## src/rtl/pulse_stretch_out_if.sv

```systemverilog
// Indicator-pin bundle between system logic and the pulse stretcher.
interface pulse_stretch_out_if #(
  parameter int NCH = 8
);
  logic [NCH-1:0] trig;
  logic [NCH-1:0] hold;
  logic [NCH-1:0] ovf_clr;
  logic [NCH-1:0] out;
  logic [NCH-1:0] busy;
  logic [NCH-1:0] ovf;

  modport master (output trig, hold, ovf_clr, input out, busy, ovf);
  modport slave  (input trig, hold, ovf_clr, output out, busy, ovf);
endinterface

```

## src/rtl/pulse_stretch_out.sv

```systemverilog
// Per-channel pulse stretcher with minimum dark gap, request queueing and sticky overflow.
module pulse_stretch_out_ch #(
  parameter int ON_CYCLES  = 2097152,
  parameter int OFF_CYCLES = 2097152,
  parameter int PEND_W     = 2
) (
  input  logic clk_i,
  input  logic rst_i,
  input  logic trig_i,
  input  logic hold_i,
  input  logic ovf_clr_i,
  output logic out_o,
  output logic busy_o,
  output logic ovf_o
);
  localparam int MAXC = (ON_CYCLES > OFF_CYCLES) ? ON_CYCLES : OFF_CYCLES;
  localparam int CW   = $clog2(MAXC + 1);
  localparam logic [CW-1:0]     ON_LD    = CW'(ON_CYCLES);
  localparam logic [CW-1:0]     OFF_LD   = CW'(OFF_CYCLES);
  localparam logic [CW-1:0]     CNT_ONE  = CW'(1);
  localparam logic [PEND_W-1:0] PEND_MAX = '1;
  localparam logic [PEND_W-1:0] PEND_ONE = PEND_W'(1);

  typedef enum logic [1:0] {IDLE, ON, GAP} state_e;

  state_e            state_q, state_d;
  logic [CW-1:0]     cnt_q, cnt_d;
  logic [PEND_W-1:0] pend_q, pend_d;
  logic              ovf_q, ovf_d;
  logic              out_q, busy_q;

  logic pend_nz, last, take, queue_req, drop;

  assign pend_nz = (pend_q != '0);
  assign last    = (cnt_q == CNT_ONE);

  always_comb begin
    state_d   = state_q;
    cnt_d     = cnt_q;
    take      = 1'b0;
    queue_req = trig_i;
    case (state_q)
      IDLE: begin
        // A trig with nothing pending starts the pulse itself instead of queueing.
        queue_req = trig_i && pend_nz;
        if (trig_i || pend_nz) begin
          state_d = ON;
          cnt_d   = ON_LD;
          take    = pend_nz;
        end
      end
      ON: begin
        if (last) begin
          state_d = GAP;
          cnt_d   = OFF_LD;
        end else begin
          cnt_d = cnt_q - CNT_ONE;
        end
      end
      GAP: begin
        if (last) begin
          if (pend_nz) begin
            state_d = ON;
            cnt_d   = ON_LD;
            take    = 1'b1;
          end else begin
            state_d = IDLE;
          end
        end else begin
          cnt_d = cnt_q - CNT_ONE;
        end
      end
      default: state_d = IDLE;
    endcase

    drop   = queue_req && !take && (pend_q == PEND_MAX);
    pend_d = pend_q;
    if (queue_req && !take && !drop) pend_d = pend_q + PEND_ONE;
    else if (!queue_req && take)     pend_d = pend_q - PEND_ONE;

    ovf_d = drop | (ovf_q & ~ovf_clr_i);
  end

  always_ff @(posedge clk_i) begin
    if (rst_i) begin
      state_q <= IDLE;
      cnt_q   <= '0;
      pend_q  <= '0;
      ovf_q   <= 1'b0;
      out_q   <= 1'b0;
      busy_q  <= 1'b0;
    end else begin
      state_q <= state_d;
      cnt_q   <= cnt_d;
      pend_q  <= pend_d;
      ovf_q   <= ovf_d;
      // Registering from next state keeps out/busy aligned with state_q and hold one cycle late.
      out_q   <= (state_d == ON) | hold_i;
      busy_q  <= (state_d != IDLE);
    end
  end

  assign out_o  = out_q;
  assign busy_o = busy_q;
  assign ovf_o  = ovf_q;
endmodule

module pulse_stretch_out #(
  parameter int NCH        = 8,
  parameter int ON_CYCLES  = 2097152,
  parameter int OFF_CYCLES = 2097152,
  parameter int PEND_W     = 2
) (
  input logic               clk_i,
  input logic               rst_i,
  pulse_stretch_out_if.slave bus
);
  for (genvar g = 0; g < NCH; g++) begin : g_ch
    pulse_stretch_out_ch #(
      .ON_CYCLES (ON_CYCLES),
      .OFF_CYCLES(OFF_CYCLES),
      .PEND_W    (PEND_W)
    ) u_ch (
      .clk_i    (clk_i),
      .rst_i    (rst_i),
      .trig_i   (bus.trig[g]),
      .hold_i   (bus.hold[g]),
      .ovf_clr_i(bus.ovf_clr[g]),
      .out_o    (bus.out[g]),
      .busy_o   (bus.busy[g]),
      .ovf_o    (bus.ovf[g])
    );
  end
endmodule

```

## src/flat_wrapper.sv

```systemverilog
// flat-port wrapper written by rule: the top's interface ports become plain ports
module pulse_stretch_out_flat 
#(
  parameter int NCH        = 8,
  parameter int ON_CYCLES  = 2097152,
  parameter int OFF_CYCLES = 2097152,
  parameter int PEND_W     = 2
)
  (clk_i, rst_i, bus_trig, bus_hold, bus_ovf_clr, bus_out, bus_busy, bus_ovf);
  pulse_stretch_out_if #(.NCH(NCH)) bus_i ();
  input logic clk_i;
  input logic rst_i;
  input wire logic [$bits(bus_i.trig)-1:0] bus_trig;
  input wire logic [$bits(bus_i.hold)-1:0] bus_hold;
  input wire logic [$bits(bus_i.ovf_clr)-1:0] bus_ovf_clr;
  output wire logic [$bits(bus_i.out)-1:0] bus_out;
  output wire logic [$bits(bus_i.busy)-1:0] bus_busy;
  output wire logic [$bits(bus_i.ovf)-1:0] bus_ovf;
  assign bus_i.trig = bus_trig;
  assign bus_i.hold = bus_hold;
  assign bus_i.ovf_clr = bus_ovf_clr;
  assign bus_out = bus_i.out;
  assign bus_busy = bus_i.busy;
  assign bus_ovf = bus_i.ovf;
  pulse_stretch_out #(.NCH(NCH), .ON_CYCLES(ON_CYCLES), .OFF_CYCLES(OFF_CYCLES), .PEND_W(PEND_W)) u_core (.clk_i(clk_i), .rst_i(rst_i), .bus(bus_i));
endmodule
```

## config.mk

```make
export PLATFORM = asap7
export DESIGN_NAME = pulse_stretch_out_flat
export DESIGN_NICKNAME = d
export VERILOG_FILES = /design/src/rtl/pulse_stretch_out_if.sv /design/src/rtl/pulse_stretch_out.sv /design/src/flat_wrapper.sv
export SDC_FILE = /design/constraint.sdc
export NUM_CORES = 1
export LEC_CHECK = 0
export BUFFER_PORTS_ARGS = -buffer_cell BUFx4_ASAP7_75t_R
export CORE_MARGIN = 1
export CORE_UTILIZATION = 65
export CORNER = BC
export DETAILED_ROUTE_END_ITERATION = 7
export GPL_ROUTABILITY_DRIVEN = 0
export GPL_TIMING_DRIVEN = 0
export PLACE_DENSITY = 0.84
export SLEW_MARGIN = 20
export SYNTH_ARGS = -nofsm -noshare
export SYNTH_HDL_FRONTEND = slang
export SYNTH_SLANG_ARGS = --single-unit
export TNS_END_PERCENT = 5
```

## constraint.sdc

```tcl
# times in ps, capacitances in fF
create_clock -name clk_i -period 527 [get_ports clk_i]
set_input_delay 105.4 -clock clk_i [delete_from_list [all_inputs] [get_ports clk_i]]
set_output_delay 105.4 -clock clk_i [all_outputs]
set_load 10 [all_outputs]
```

* Yosys cells after proc, flatten, opt, wreduce, memory -nomap -nowiden
Index checks and enable logic that the tools add are counted. W data, S select, Z words.
Storage, ports and cells: bits in registers 232, bits of input ports 26, output and inout port bits 24, logic and storage cells 416
Cells by class: add/subtract/negate cells 24, equality and inequality tests 56, muxes and demuxes 136, bitwise gates (word level) 32, reductions and logical operators 120
Operator list (count):
- $mux W22 | 32
- $pmux W22 S3 | 8
- $eq A22 B1 Y1 const B | 8
- $sub A22 B1 Y22 const B | 8
- $mux W2 | 40
- $pmux W2 S3 | 8
- $reduce_bool A2 Y1 | 24
- $logic_and A1 B1 Y1 | 40
- $mux W1 | 40
- $eq A2 B1 Y1 const B | 16
- $eq A2 B2 Y1 const B | 16
- $logic_not A1 Y1 | 24
- $ne A3 B3 Y1 const B | 8
- $reduce_and A3 Y1 | 8
- $reduce_bool A3 Y1 | 8
- $add A2 B1 Y2 const B | 8
- $logic_not A2 Y1 | 8
- $ne A2 B2 Y1 const B | 8
- $or A1 B1 Y1 | 16
- $pmux W1 S2 | 8
- $sub A2 B1 Y2 const B | 8
- $and A1 B1 Y1 | 8
- $logic_or A1 B1 Y1 | 8
- $not A1 Y1 | 8

* Depth between registers and ports, before layout
Gate-level depths: netlist of the first run.
word-level depth 10, mapped depth 8

* By module
A second synthesis of the first run with hierarchy kept.
Second synthesis, totals: cells, all modules 1412, area, all modules 185.079 sq um
By module, submodules not included:
- pulse_stretch_out_ch (u_core.g_ch[0].u_ch ...) | times used 7, cells an instance 175, area an instance 23.022 sq um, sequential area each 8.456 sq um
- pulse_stretch_out_ch (u_core.g_ch[7].u_ch) | times used 1, cells an instance 187, area an instance 23.926 sq um, sequential area each 8.456 sq um

* Worst setup path after synthesis of the first run
No wires, ideal clock.
kind input-to-reg, start input port bus_trig[4], end register u_core.g_ch[4].u_ch.cnt_q[11], setup time 15.0 ps, arrival 260.5 ps, required time 512.0 ps, setup slack 251.5 ps, cell stages on the path 7, cells stage by stage BUFx2 > OA31x2 > AND3x1 > BUFx2 > AND4x1 > XNOR2x2 > AND2x2
On the way: word-level cells in the longest chain between the ends 3
RTL lines:
- start, declared | RTL line flat_wrapper.sv:13 | input wire logic [$bits(bus_i.trig)-1:0] bus_trig;
- $logic_or A1 B1 Y1 | RTL line pulse_stretch_out.sv:46 | if (trig_i || pend_nz) begin
- $ne A2 B2 Y1 (no source line)
- $reduce_and A3 Y1 (no source line)
- end signal, assigned | RTL line pulse_stretch_out.sv:94 | cnt_q <= cnt_d;
- end, declared | RTL line pulse_stretch_out.sv:27 | logic [CW-1:0] cnt_q, cnt_d;
No other way between the ends. A chain may end at the register's enable or synchronous reset.

* Worst setup path in the final report of the first run
start register u_core.g_ch[5].u_ch.ovf_q, end output port bus_ovf[5]
RTL lines:
- start, declared | RTL line pulse_stretch_out.sv:29 | logic ovf_q, ovf_d;
- start signal, assigned | RTL line pulse_stretch_out.sv:96 | ovf_q <= ovf_d;
- end, declared | RTL line flat_wrapper.sv:18 | output wire logic [$bits(bus_i.ovf)-1:0] bus_ovf;
No word-level cell between the ends.

==> summary.md, run 1 <==
| Metric | Value |
|---|---|
| Status | `complete, no violations` |
| Mapped Area | `between 150 and 200 sq um` |
| Die Span Y | `18.6 um` |
| Grt total ovfl | `0` |
| Final setup violation count | `0` |
| Die area | `about 350 sq um` |
| Total CTS buffers | `28` |
| Fin Clk Skew | `between 6 and 7 ps` |
| Root buf cell | `BUFx4` |
| Dominant cells by area after synthesis | `DFFHQNx1, XNOR2x2, AND2x2, OA21x2, AND3x1` |
| Largest net degree at the start of global routing | `15` |
| Crit. End Element | `output port` |
| Most used flip-flop cell after synthesis | `DFFHQNx1` |
| Worst path required time | `around 420 ps` |
| Synth Instances | `between 1000 and 1500` |
| DR WL/cell | `around 1.9 um` |
| Fin crit share | `roughly 50%` |
| CP arrival | `between 150 and 200 ps` |
| Share of cells above drive strength 1 | `about two fifths` |
| Crit path max fanout | `2` |
| Hpwl dp | `between 2000 and 2500 um` |
| NumNets Final | `around 1400` |
| Drt pass-1 iters | `4` |
| CTS tree | `built` |
| Most frequent cell after synthesis | `DFFHQNx1` |
| Minimum clock period | `around 270 ps` |
| Most frequent cells after synthesis | `DFFHQNx1, AND2x2, AND3x1` |
| Initial Util | `between 60% and 70%` |
| Routed vias/inst | `roughly 7.6` |
| Hold Vio Cnt, Final | `0` |
| R2R Setup Slk | `284 ps` |
| First-pass GRT wire length | `4810 um` |
| Post-Route WL | `around 3000 um` |
| Pre-CTS WS | `around 240 ps` |
| Static leakage | `~130 nW` |
| CTS resizes | `0` |
| Post-route worst setup slack | `between 200 and 300 ps` |
| Final ANT Viol Nets | `0` |
| Drt drc | `0` |
| CP Class | `flip-flop to output port` |
| Syn Area/Cell | `0.134 sq um` |
| Core area | `approximately 270 sq um` |
| Vias in the first global route | `10884` |
| # port buffers | `43` |
| Count of different cell masters after synthesis | `38` |
| Slew @ Worst Pin | `between 60 and 70 ps` |
| Setup TNS | `0 ps` |
| IO Pins | `50` |
| Hold crit path type | `flip-flop to flip-flop` |
| Power per cell area | `approximately 23000 mW/mm^2` |
| Max Freq | `approximately 3700 MHz` |
| Seq/Total Area, Yosys | `37.9%` |
| Async SR Flop Fraction | `0%` |
| Final Max Slew Viols | `0` |
| Hold_buf cts | `0` |
| Total GRT Usage | `between 10% and 20%` |
| Clock Sinks | `approximately 230` |
| Post-synth top area cell | `DFFHQNx1` |
| Number of DRC markers in iteration 0 | `roughly 290` |
| Maxcap violations | `0` |
| Die W | `around 19 um` |
| Area growth syn-to-layout | `8.75%` |
| Yosys warnings | `1` |
| #FFs+latches synth | `about 230` |
| Row Count | `61` |
| N_diodes | `0` |
| Setup bufs post-CTS | `0` |
| Unrepaired setup endpoints after global routing | `no` |
| Placed cell count | `1500` |
| Yosys top cell area share | `a little under two fifths` |
| Clk buf depth | `3` |
| Clock transition at path regs | `~13 ps` |
| Maximum VDD drop | `between 0.01 and 0.015 V` |
| Non-filler cells, final | `approximately 1600` |
| Worst rel slew slack | `around four fifths` |
| Routed via count | `11722` |
| Worst setup SP type | `flip-flop` |
| Clk Latency, worst-skew pair | `75 ps` |
| H-Tree Depth | `1` |
| Synth Net Count | `1361` |
-- worst max-delay path, cell delays in order (launching register included) --
cell      delay [ps]
DFFHQNx1          42
INVx1              7
BUFx2             13
BUFx4             24
-- sequential cells by signal, indices dropped and copies added, names as in the netlist --
register and flops:
u_core.g_ch.u_ch.busy_o 8, u_core.g_ch.u_ch.ovf_o 8, u_core.g_ch.u_ch.out_o 8, u_core.g_ch.u_ch.cnt_q 176, u_core.g_ch.u_ch.state_q 16, u_core.g_ch.u_ch.pend_q 16
-- cell usage in the layout (no fill, tap or decap), drive strengths merged, types with 52 or more instances in the layout --
cell and count:
INV 85, AND2 147, AND3 120, AND4 83, AOI21 52, BUF 181
XNOR2 93, OA21 105, NOR2 74, DFFHQN 232
-- power by group --
group          internal (mW)  switching (mW)
combinational           1.45            1.11
clock                  0.346           0.244
sequential              1.13           0.277
-- kinds of logic (layout without fill, tap and decap cells) --
kind of cell           count (synthesis)  count (layout)  share of synthesized area [%]
AO/OA/AOI/OAI                        251             251                           16.0
XOR/XNOR                             100             100                           8.99
buffers and inverters                174             267                           5.82
flip-flops                           232             232                           37.9
AND/OR/NAND/NOR                      578             578                           31.3
-- stage by stage --
step	total power [mW]	area [sq um]	utilization, %	hold slack (ps)
finish	4.55	194	71.4	41.7
global route	4.69	194	71.4	43.7
CTS	4.55	194	71.4	41.3
detailed placement	3.97	187	68.6	40.3
global placement	3.94	187	68.6	40.1
floorplan	3.77	179	-	38.9
-- routing by layer --
metal  share of wire [%]  routed length [um]  vias up  GRT usage [%]
M1                     -                   -     4788              -
M2                    39                1150     6360           23.4
M3                    51                1480      496           21.9
M4                   7.8                 228       78           2.18
M5                   2.1                  62        0           1.60
M6                     0                   0        0              0
M7                     0                   0        -              0
-- cell type report --
type | instances | area (sq um)
multi-input cells | 929 | 101
fillers | 1323 | 77.9
flip-flops and latches | 232 | 67.7
clock buffers | 49 | 7.33
plain buffers | 89 | 6.68
repair buffers | 43 | 4.39
inverters | 85 | 3.72
well taps | 122 | 3.56
clock inverters | 1 | 0.350
-- worst paths after layout --
| path | to | startpoint | cells after the start |
|---|---|---|---|
| max | bus_ovf[5] | u_core.g_ch[5].u_ch.ovf_o | 3 |
| min | u_core.g_ch[0].u_ch.cnt_q[15] | u_core.g_ch[0].u_ch.cnt_q[15] | 1 |
| max reg2reg | u_core.g_ch[4].u_ch.cnt_q[7] | u_core.g_ch[4].u_ch.pend_q[0] | 7 |
| min reg2reg | u_core.g_ch[0].u_ch.cnt_q[15] | u_core.g_ch[0].u_ch.cnt_q[15] | 1 |
Power figures use the tool's default switching activity.
==> inputs of run 2 (changes only) <==
- CORE_UTILIZATION: 65 -> 62
- PLACE_DENSITY: 0.84 -> 0.81
- clock period: 527 -> 270 ps (I/O delays scaled with it)
==> run 2 against run 1 <==
Against the previous run:
- die area rose by 4.3%
- sequential share of layout area barely moved
- routed wire length fell by 0.86%
- setup slack got worse by 240 ps
- sequential power rose by 96%
- critical path type is now flip-flop to flip-flop
- highest routed layer unchanged
==> summary.md, run 2 (same netlist as run 1, synthesis figures left out) <==
| Metric | Value |
|---|---|
| NumNets Final | `1442 (+0.56%)` |
| Final ANT Viol Nets | `0 (unchanged)` |
| Biggest register | `u_core.g_ch.u_ch.cnt_q` |
| Share of cells above drive strength 1 | `41.3% (+0.25 points)` |
| FF-to-FF Start | `u_core.g_ch[4].u_ch.pend_q[0]` |
| Maxcap violations | `0 (unchanged)` |
| Post-Route WL | `2890 um (-0.86%)` |
| Number of DRC markers in iteration 0 | `280 (-2.4%)` |
| Top flop regs | `u_core.g_ch.u_ch.cnt_q: 176 flops, u_core.g_ch.u_ch.pend_q: 16 flops, u_core.g_ch.u_ch.state_q: 16 flops` |
| Min-Delay Endpoint | `u_core.g_ch[1].u_ch.out_o` |
| R2R depth | `7 (unchanged)` |
| Hold Vio Cnt, Final | `0 (unchanged)` |
| Setup TNS | `0 ps (unchanged)` |
| Worst rel slew slack | `80.1% (about the same)` |
| Row Count | `62 (+1.6%)` |
| Die Span Y | `19.0 um (+2.1%)` |
| Hold crit path type | `input port to flip-flop` |
| # port buffers | `43 (unchanged)` |
| Worst path required time | `334 ps (-87 ps)` |
| Final setup violation count | `0 (unchanged)` |
| Total GRT Usage | `9.65% (-0.49 points)` |
| Initial Util | `63.1% (-2.5 points)` |
| Vias in the first global route | `10818 (-0.61%)` |
| Hpwl dp | `2050 um (-1.2%)` |
| Fin crit share | `roughly nine tenths` |
| WHS Path Cells | `2 (+1)` |
| Max Freq | `roughly 4000 MHz` |
| DR WL/cell | `1.86 um (-1.4%)` |
| Core area | `283 sq um (+4.0%)` |
| Root buf cell | `BUFx4` |
| Maximum VDD drop | `0.0151 V (+17%)` |
| Most frequent cells in the layout | `DFFHQNx1, AND2x2, AND3x1` |
| CTS resizes | `0 (unchanged)` |
| Final Max Slew Viols | `0 (unchanged)` |
| Static leakage | `131 nW (about the same)` |
| Clock transition at path regs | `12 ps (about the same)` |
| Worst setup SP type | `flip-flop` |
| IO Pins | `50 (unchanged)` |
| Pre-CTS WS | `24.6 ps (-217 ps)` |
| Max FFs per register | `176 (unchanged)` |
| Routed via count | `11616 (-0.90%)` |
| Minimum clock period | `about 250 ps` |
| Drt drc | `0 (unchanged)` |
| Clock Sinks | `232 (unchanged)` |
| Power per cell area | `45400 mW/mm^2 (+94%)` |
| Clk Latency, worst-skew pair | `73 ps (-2 ps)` |
| N_diodes | `0 (unchanged)` |
| Slew @ Worst Pin | `63.8 ps (-0.242 ps)` |
| Fin Clk Skew | `5.45 ps (-1.18 ps)` |
| Post-route worst setup slack | `23.6 ps (-235 ps)` |
| Largest net degree at the start of global routing | `14 (-1)` |
| CP arrival | `311 ps (+148 ps)` |
| Grt total ovfl | `0 (unchanged)` |
| Status | `complete, no violations` |
| Die W | `19.0 um (+2.1%)` |
| CTS tree | `built` |
| CP Class | `flip-flop to flip-flop` |
| Total CTS buffers | `27 (-3.6%)` |
| R2R Setup Slk | `24 ps (-260 ps)` |
| H-Tree Depth | `1 (unchanged)` |
| Most common cell after layout, fill and taps aside | `DFFHQNx1` |
| Crit. End Element | `flip-flop` |
| Drt pass-1 iters | `3 (-1)` |
| Unrepaired setup endpoints after global routing | `no` |
| Die area | `360 sq um (+4.3%)` |
| FILL cells | `1443 (+9.1%)` |
| Routed vias/inst | `7.46 (-1.4%)` |
| Crit path max fanout | `10 (+8)` |
| Clk buf depth | `3 (unchanged)` |
| Hold_sp | `bus_hold[1]` |
| Area growth syn-to-layout | `8.73% (about the same)` |
| R2R Path End | `u_core.g_ch[4].u_ch.cnt_q[11]` |
| First-pass GRT wire length | `4820 um (about the same)` |
-- run 2: critical path: stages (launching register included) --
cell	delay, ps
DFFHQNx1	51
NAND2x1	36
OA31x2	35
AND3x1	24
BUFx2	28
AND4x1	26
XNOR2x2	22
AND2x2	14
-- run 2: layout make-up --
cell class	count	area (sq um)	share of cell area, %
clock inverter	1	0.0729	0.0375
sequential	232	67.7	34.8
tap	124	3.62	1.86
clock buffer	46	6.87	3.54
buffer	89	6.68	3.44
timing repair buffer	52	5.04	2.60
multi-input combinational	929	101	51.8
inverter	85	3.72	1.91
-- run 2: per-layer routing --
| layer | track usage [%] | vias to the layer above | routed length, um | share of wire (%) |
|---|---|---|---|---|
| M1 | - | 4803 | - | - |
| M2 | 23.1 | 6308 | 1180 | 41 |
| M3 | 20.1 | 452 | 1430 | 49 |
| M4 | 1.92 | 53 | 222 | 7.7 |
| M5 | 1.62 | 0 | 58 | 2.0 |
| M6 | 0 | 0 | 0 | 0 |
| M7 | 0 | - | 0 | 0 |
-- run 2: worst max path at each step --
| stage | from | endpoint | slack (ps) | cells past startpoint |
|---|---|---|---|---|
| 2_1_floorplan | u_core.g_ch[4].u_ch.pend_q[0] | u_core.g_ch[4].u_ch.cnt_q[11] | 38 | 7 |
| 3_3_place_gp | u_core.g_ch[4].u_ch.pend_q[0] | u_core.g_ch[4].u_ch.cnt_q[11] | 25 | 7 |
| 3_5_place_dp | u_core.g_ch[4].u_ch.pend_q[0] | u_core.g_ch[4].u_ch.cnt_q[11] | 25 | 7 |
| 4_1_cts | u_core.g_ch[4].u_ch.pend_q[0] | u_core.g_ch[4].u_ch.cnt_q[11] | 28 | 7 |
| 5_1_grt | u_core.g_ch[4].u_ch.pend_q[0] | u_core.g_ch[4].u_ch.cnt_q[11] | 20 | 7 |
| 6_report | u_core.g_ch[4].u_ch.pend_q[0] | u_core.g_ch[4].u_ch.cnt_q[11] | 24 | 7 |
-- run 2: power by group --
group	switching [mW]	internal, mW
clock	0.456	0.637
sequential	0.539	2.20
combinational	2.17	2.82
-- run 2: metrics by stage --
step | utilization, % | hold WS [ps] | power (mW) | instances | cell area [sq um]
2_1_floorplan | - | 38.9 | 7.35 | 1335 | 179
3_3_place_gp | 66.0 | 40.2 | 7.70 | 1502 | 187
5_1_grt | 68.6 | 0.398 | 9.11 | 1558 | 194
4_1_cts | 68.6 | 0.134 | 8.83 | 1556 | 194
3_5_place_dp | 66.0 | 40.2 | 7.74 | 1502 | 187
6_report | 68.6 | 3.07 | 8.82 | 1558 | 194
-- run 2: what timing repair did --
action	CTS	global route
hold buffers	7	2
setup buffers	0	0
endpoints found under the hold margin	7	2
==> inputs of run 3 (changes only) <==
- CORE_UTILIZATION: 62 -> 57
- PLACE_DENSITY: 0.81 -> 0.75
- RECOVER_POWER: unset -> 50
==> run 3 against run 2 <==
Against the previous run:
- clock-buffer cell count grew 4
- largest power group unchanged
- critical path depth is the same
- clock skew grew 0.49 ps
- first-iteration DRC count shrank 3.9%
- largest cell class unchanged
- global-route usage shrank 0.68 points
- worst hold slack gained 1.9 ps
- flip-flop and latch count is the same
- final cell count grew 0.96%
==> summary.md, run 3 (same netlist as run 1, synthesis figures left out) <==
| Metric | Value |
|---|---|
| Status | `complete, no violations` |
| Clk buf depth | `3 (unchanged)` |
| Hold crit path type | `input port to flip-flop` |
| Min-Delay Endpoint | `u_core.g_ch[2].u_ch.ovf_o` |
| Routed vias/inst | `7.43 (-0.34%)` |
| R2R Setup Slk | `20 ps (-3 ps)` |
| Post-route worst setup slack | `20.4 ps (-3.17 ps)` |
| Maxcap violations | `0 (unchanged)` |
| Max Freq | `4010 MHz (-1.3%)` |
| Total CTS buffers | `28 (+3.7%)` |
| Worst path required time | `335 ps (about the same)` |
| CP arrival | `315 ps (+4 ps)` |
| Final Max Slew Viols | `0 (unchanged)` |
| CTS resizes | `0 (unchanged)` |
| Unrepaired setup endpoints after global routing | `no` |
| Initial Util | `57.6% (-5.5 points)` |
| Die area | `388 sq um (+7.8%)` |
| Clk Latency, worst-skew pair | `74 ps (about the same)` |
| Most frequent cells in the layout | `DFFHQNx1, AND2x2, AND3x1` |
| Setup TNS | `0 ps (unchanged)` |
| NumNets Final | `1447 (+0.35%)` |
| First-pass GRT wire length | `4780 um (-0.79%)` |
| Die Span Y | `19.7 um (+3.8%)` |
| CTS tree | `built` |
| Design Area, Final | `194 sq um (about the same)` |
| Maximum VDD drop | `0.0109 V (-28%)` |
| Drt drc | `0 (unchanged)` |
| Worst rel slew slack | `79.8% (-0.25 points)` |
| Crit path max fanout | `6 (-4)` |
| Total GRT Usage | `8.97% (-0.68 points)` |
| Max FFs per register | `176 (unchanged)` |
| Routed via count | `11688 (+0.62%)` |
| Biggest register | `u_core.g_ch.u_ch.cnt_q` |
| Root buf cell | `BUFx4` |
| Share of cells above drive strength 1 | `41.1% (-0.19 points)` |
| Post-Route WL | `2940 um (+1.5%)` |
| Number of DRC markers in iteration 0 | `269 (-3.9%)` |
| Clock transition at path regs | `13 ps (about the same)` |
| Drt pass-1 iters | `4 (+1)` |
| Grt total ovfl | `0 (unchanged)` |
| Fin Clk Skew | `5.94 ps (+0.488 ps)` |
| R2R Path End | `u_core.g_ch[6].u_ch.cnt_q[3]` |
| Final ANT Viol Nets | `0 (unchanged)` |
| R2R depth | `7 (unchanged)` |
| Minimum clock period | `250 ps (+3.17 ps)` |
| Static leakage | `131 nW (+0.22%)` |
| Fin crit share | `92.4% (+1.2 points)` |
| FILL cells | `1579 (+9.4%)` |
| Area growth syn-to-layout | `8.83% (about the same)` |
| Final setup violation count | `0 (unchanged)` |
| Hold_sp | `bus_ovf_clr[2]` |
| H-Tree Depth | `1 (unchanged)` |
| Largest net degree at the start of global routing | `14 (unchanged)` |
| Row Count | `65 (+4.8%)` |
| Top flop regs | `u_core.g_ch.u_ch.cnt_q: 176 flops, u_core.g_ch.u_ch.pend_q: 16 flops, u_core.g_ch.u_ch.state_q: 16 flops` |
| Hpwl dp | `2050 um (-0.14%)` |
| Die W | `19.7 um (+3.8%)` |
| DR WL/cell | `1.87 um (+0.48%)` |
| Slew @ Worst Pin | `64.6 ps (+0.810 ps)` |
| CP Class | `flip-flop to flip-flop` |
| Most common cell after layout, fill and taps aside | `DFFHQNx1` |
| Clock Sinks | `232 (unchanged)` |
| Vias in the first global route | `10582 (-2.2%)` |
| Power per cell area | `45800 mW/mm^2 (+0.79%)` |
| Pre-CTS WS | `23.8 ps (-0.813 ps)` |
| N_diodes | `0 (unchanged)` |
| Hold_buf cts | `8 (+1)` |
| IO Pins | `50 (unchanged)` |
| Setup bufs post-CTS | `0 (unchanged)` |
| Placed cell area | `187 sq um (about the same)` |
| FF-to-FF Start | `u_core.g_ch[6].u_ch.cnt_q[2]` |
| Worst setup SP type | `flip-flop` |
| # port buffers | `43 (unchanged)` |
| Crit. End Element | `flip-flop` |
| WHS Path Cells | `3 (+1)` |
| Hold Vio Cnt, Final | `0 (unchanged)` |
| Core area | `310 sq um (+9.5%)` |
==> run 3: changes by cell type in the layout (fill, tap and decap cells not counted), sizes merged <==
cell / before / now
BUF: 187 / 195
INV: 86 / 87
==> run 3: worst max path at each step <==
stage / from / endpoint / slack, ps / cells after the start
floorplan: u_core.g_ch[4].u_ch.pend_q[0] / u_core.g_ch[4].u_ch.cnt_q[11] / 38 / 7
global placement: u_core.g_ch[4].u_ch.pend_q[0] / u_core.g_ch[4].u_ch.cnt_q[11] / 25 / 7
detailed placement: u_core.g_ch[4].u_ch.pend_q[0] / u_core.g_ch[4].u_ch.cnt_q[11] / 24 / 7
CTS: u_core.g_ch[4].u_ch.pend_q[0] / u_core.g_ch[4].u_ch.cnt_q[7] / 25 / 7
global route: u_core.g_ch[6].u_ch.cnt_q[2] / u_core.g_ch[6].u_ch.cnt_q[14] / 14 / 6
finish: u_core.g_ch[6].u_ch.cnt_q[2] / u_core.g_ch[6].u_ch.cnt_q[3] / 20 / 7
==> run 3: cell type report <==
cell class                 instances  area [sq um]  area share, %
clock buffer                      50          7.99           4.11
timing repair buffer              56          5.16           2.65
sequential                       232          67.7           34.8
multi-input combinational        929          99.3           51.1
inverter                          85          3.72           1.91
tap                              130          3.79           1.95
buffer                            89          6.59           3.39
clock inverter                     2         0.175         0.0900
==> run 3: power breakdown <==
| part | internal [mW] | switching (mW) |
|---|---|---|
| registers | 2.20 | 0.533 |
| clock network | 0.750 | 0.485 |
| logic | 2.78 | 2.15 |
| total | 5.73 | 3.17 |
==> run 3: worst max-delay path, stage by stage, from the launching register on <==
cell and delay [ps]:
DFFHQNx1 50, AND5x1 44, AND5x2 39, AOI211x1 33, OA211x2 32, BUFx6f 16
AOI21x1 9, OA21x2 16
==> run 3: through the flow <==
| step | power, mW | hold WS, ps | instances | util [%] |
|---|---|---|---|---|
| 2_1_floorplan | 7.35 | 38.9 | 1335 | - |
| 3_3_place_gp | 7.71 | 40.4 | 1508 | 60.3 |
| 3_5_place_dp | 7.74 | 40.5 | 1508 | 60.3 |
| 4_1_cts | 8.97 | 0.245 | 1568 | 63.1 |
| 5_1_grt | 9.17 | 0.821 | 1573 | 62.7 |
| 6_report | 8.90 | 4.95 | 1573 | 62.7 |
==> run 3: layer usage <==
metal / vias up / wire [um] / part of all wire [%] / track usage, %
M1: 4816 / - / - / -
M2: 6363 / 1260 / 43 / 22.1
M3: 448 / 1410 / 48 / 18.0
M4: 61 / 192 / 6.5 / 1.76
M5: 0 / 75 / 2.6 / 1.67
M6: 0 / 0 / 0 / 0
M7: - / 0 / 0 / 0
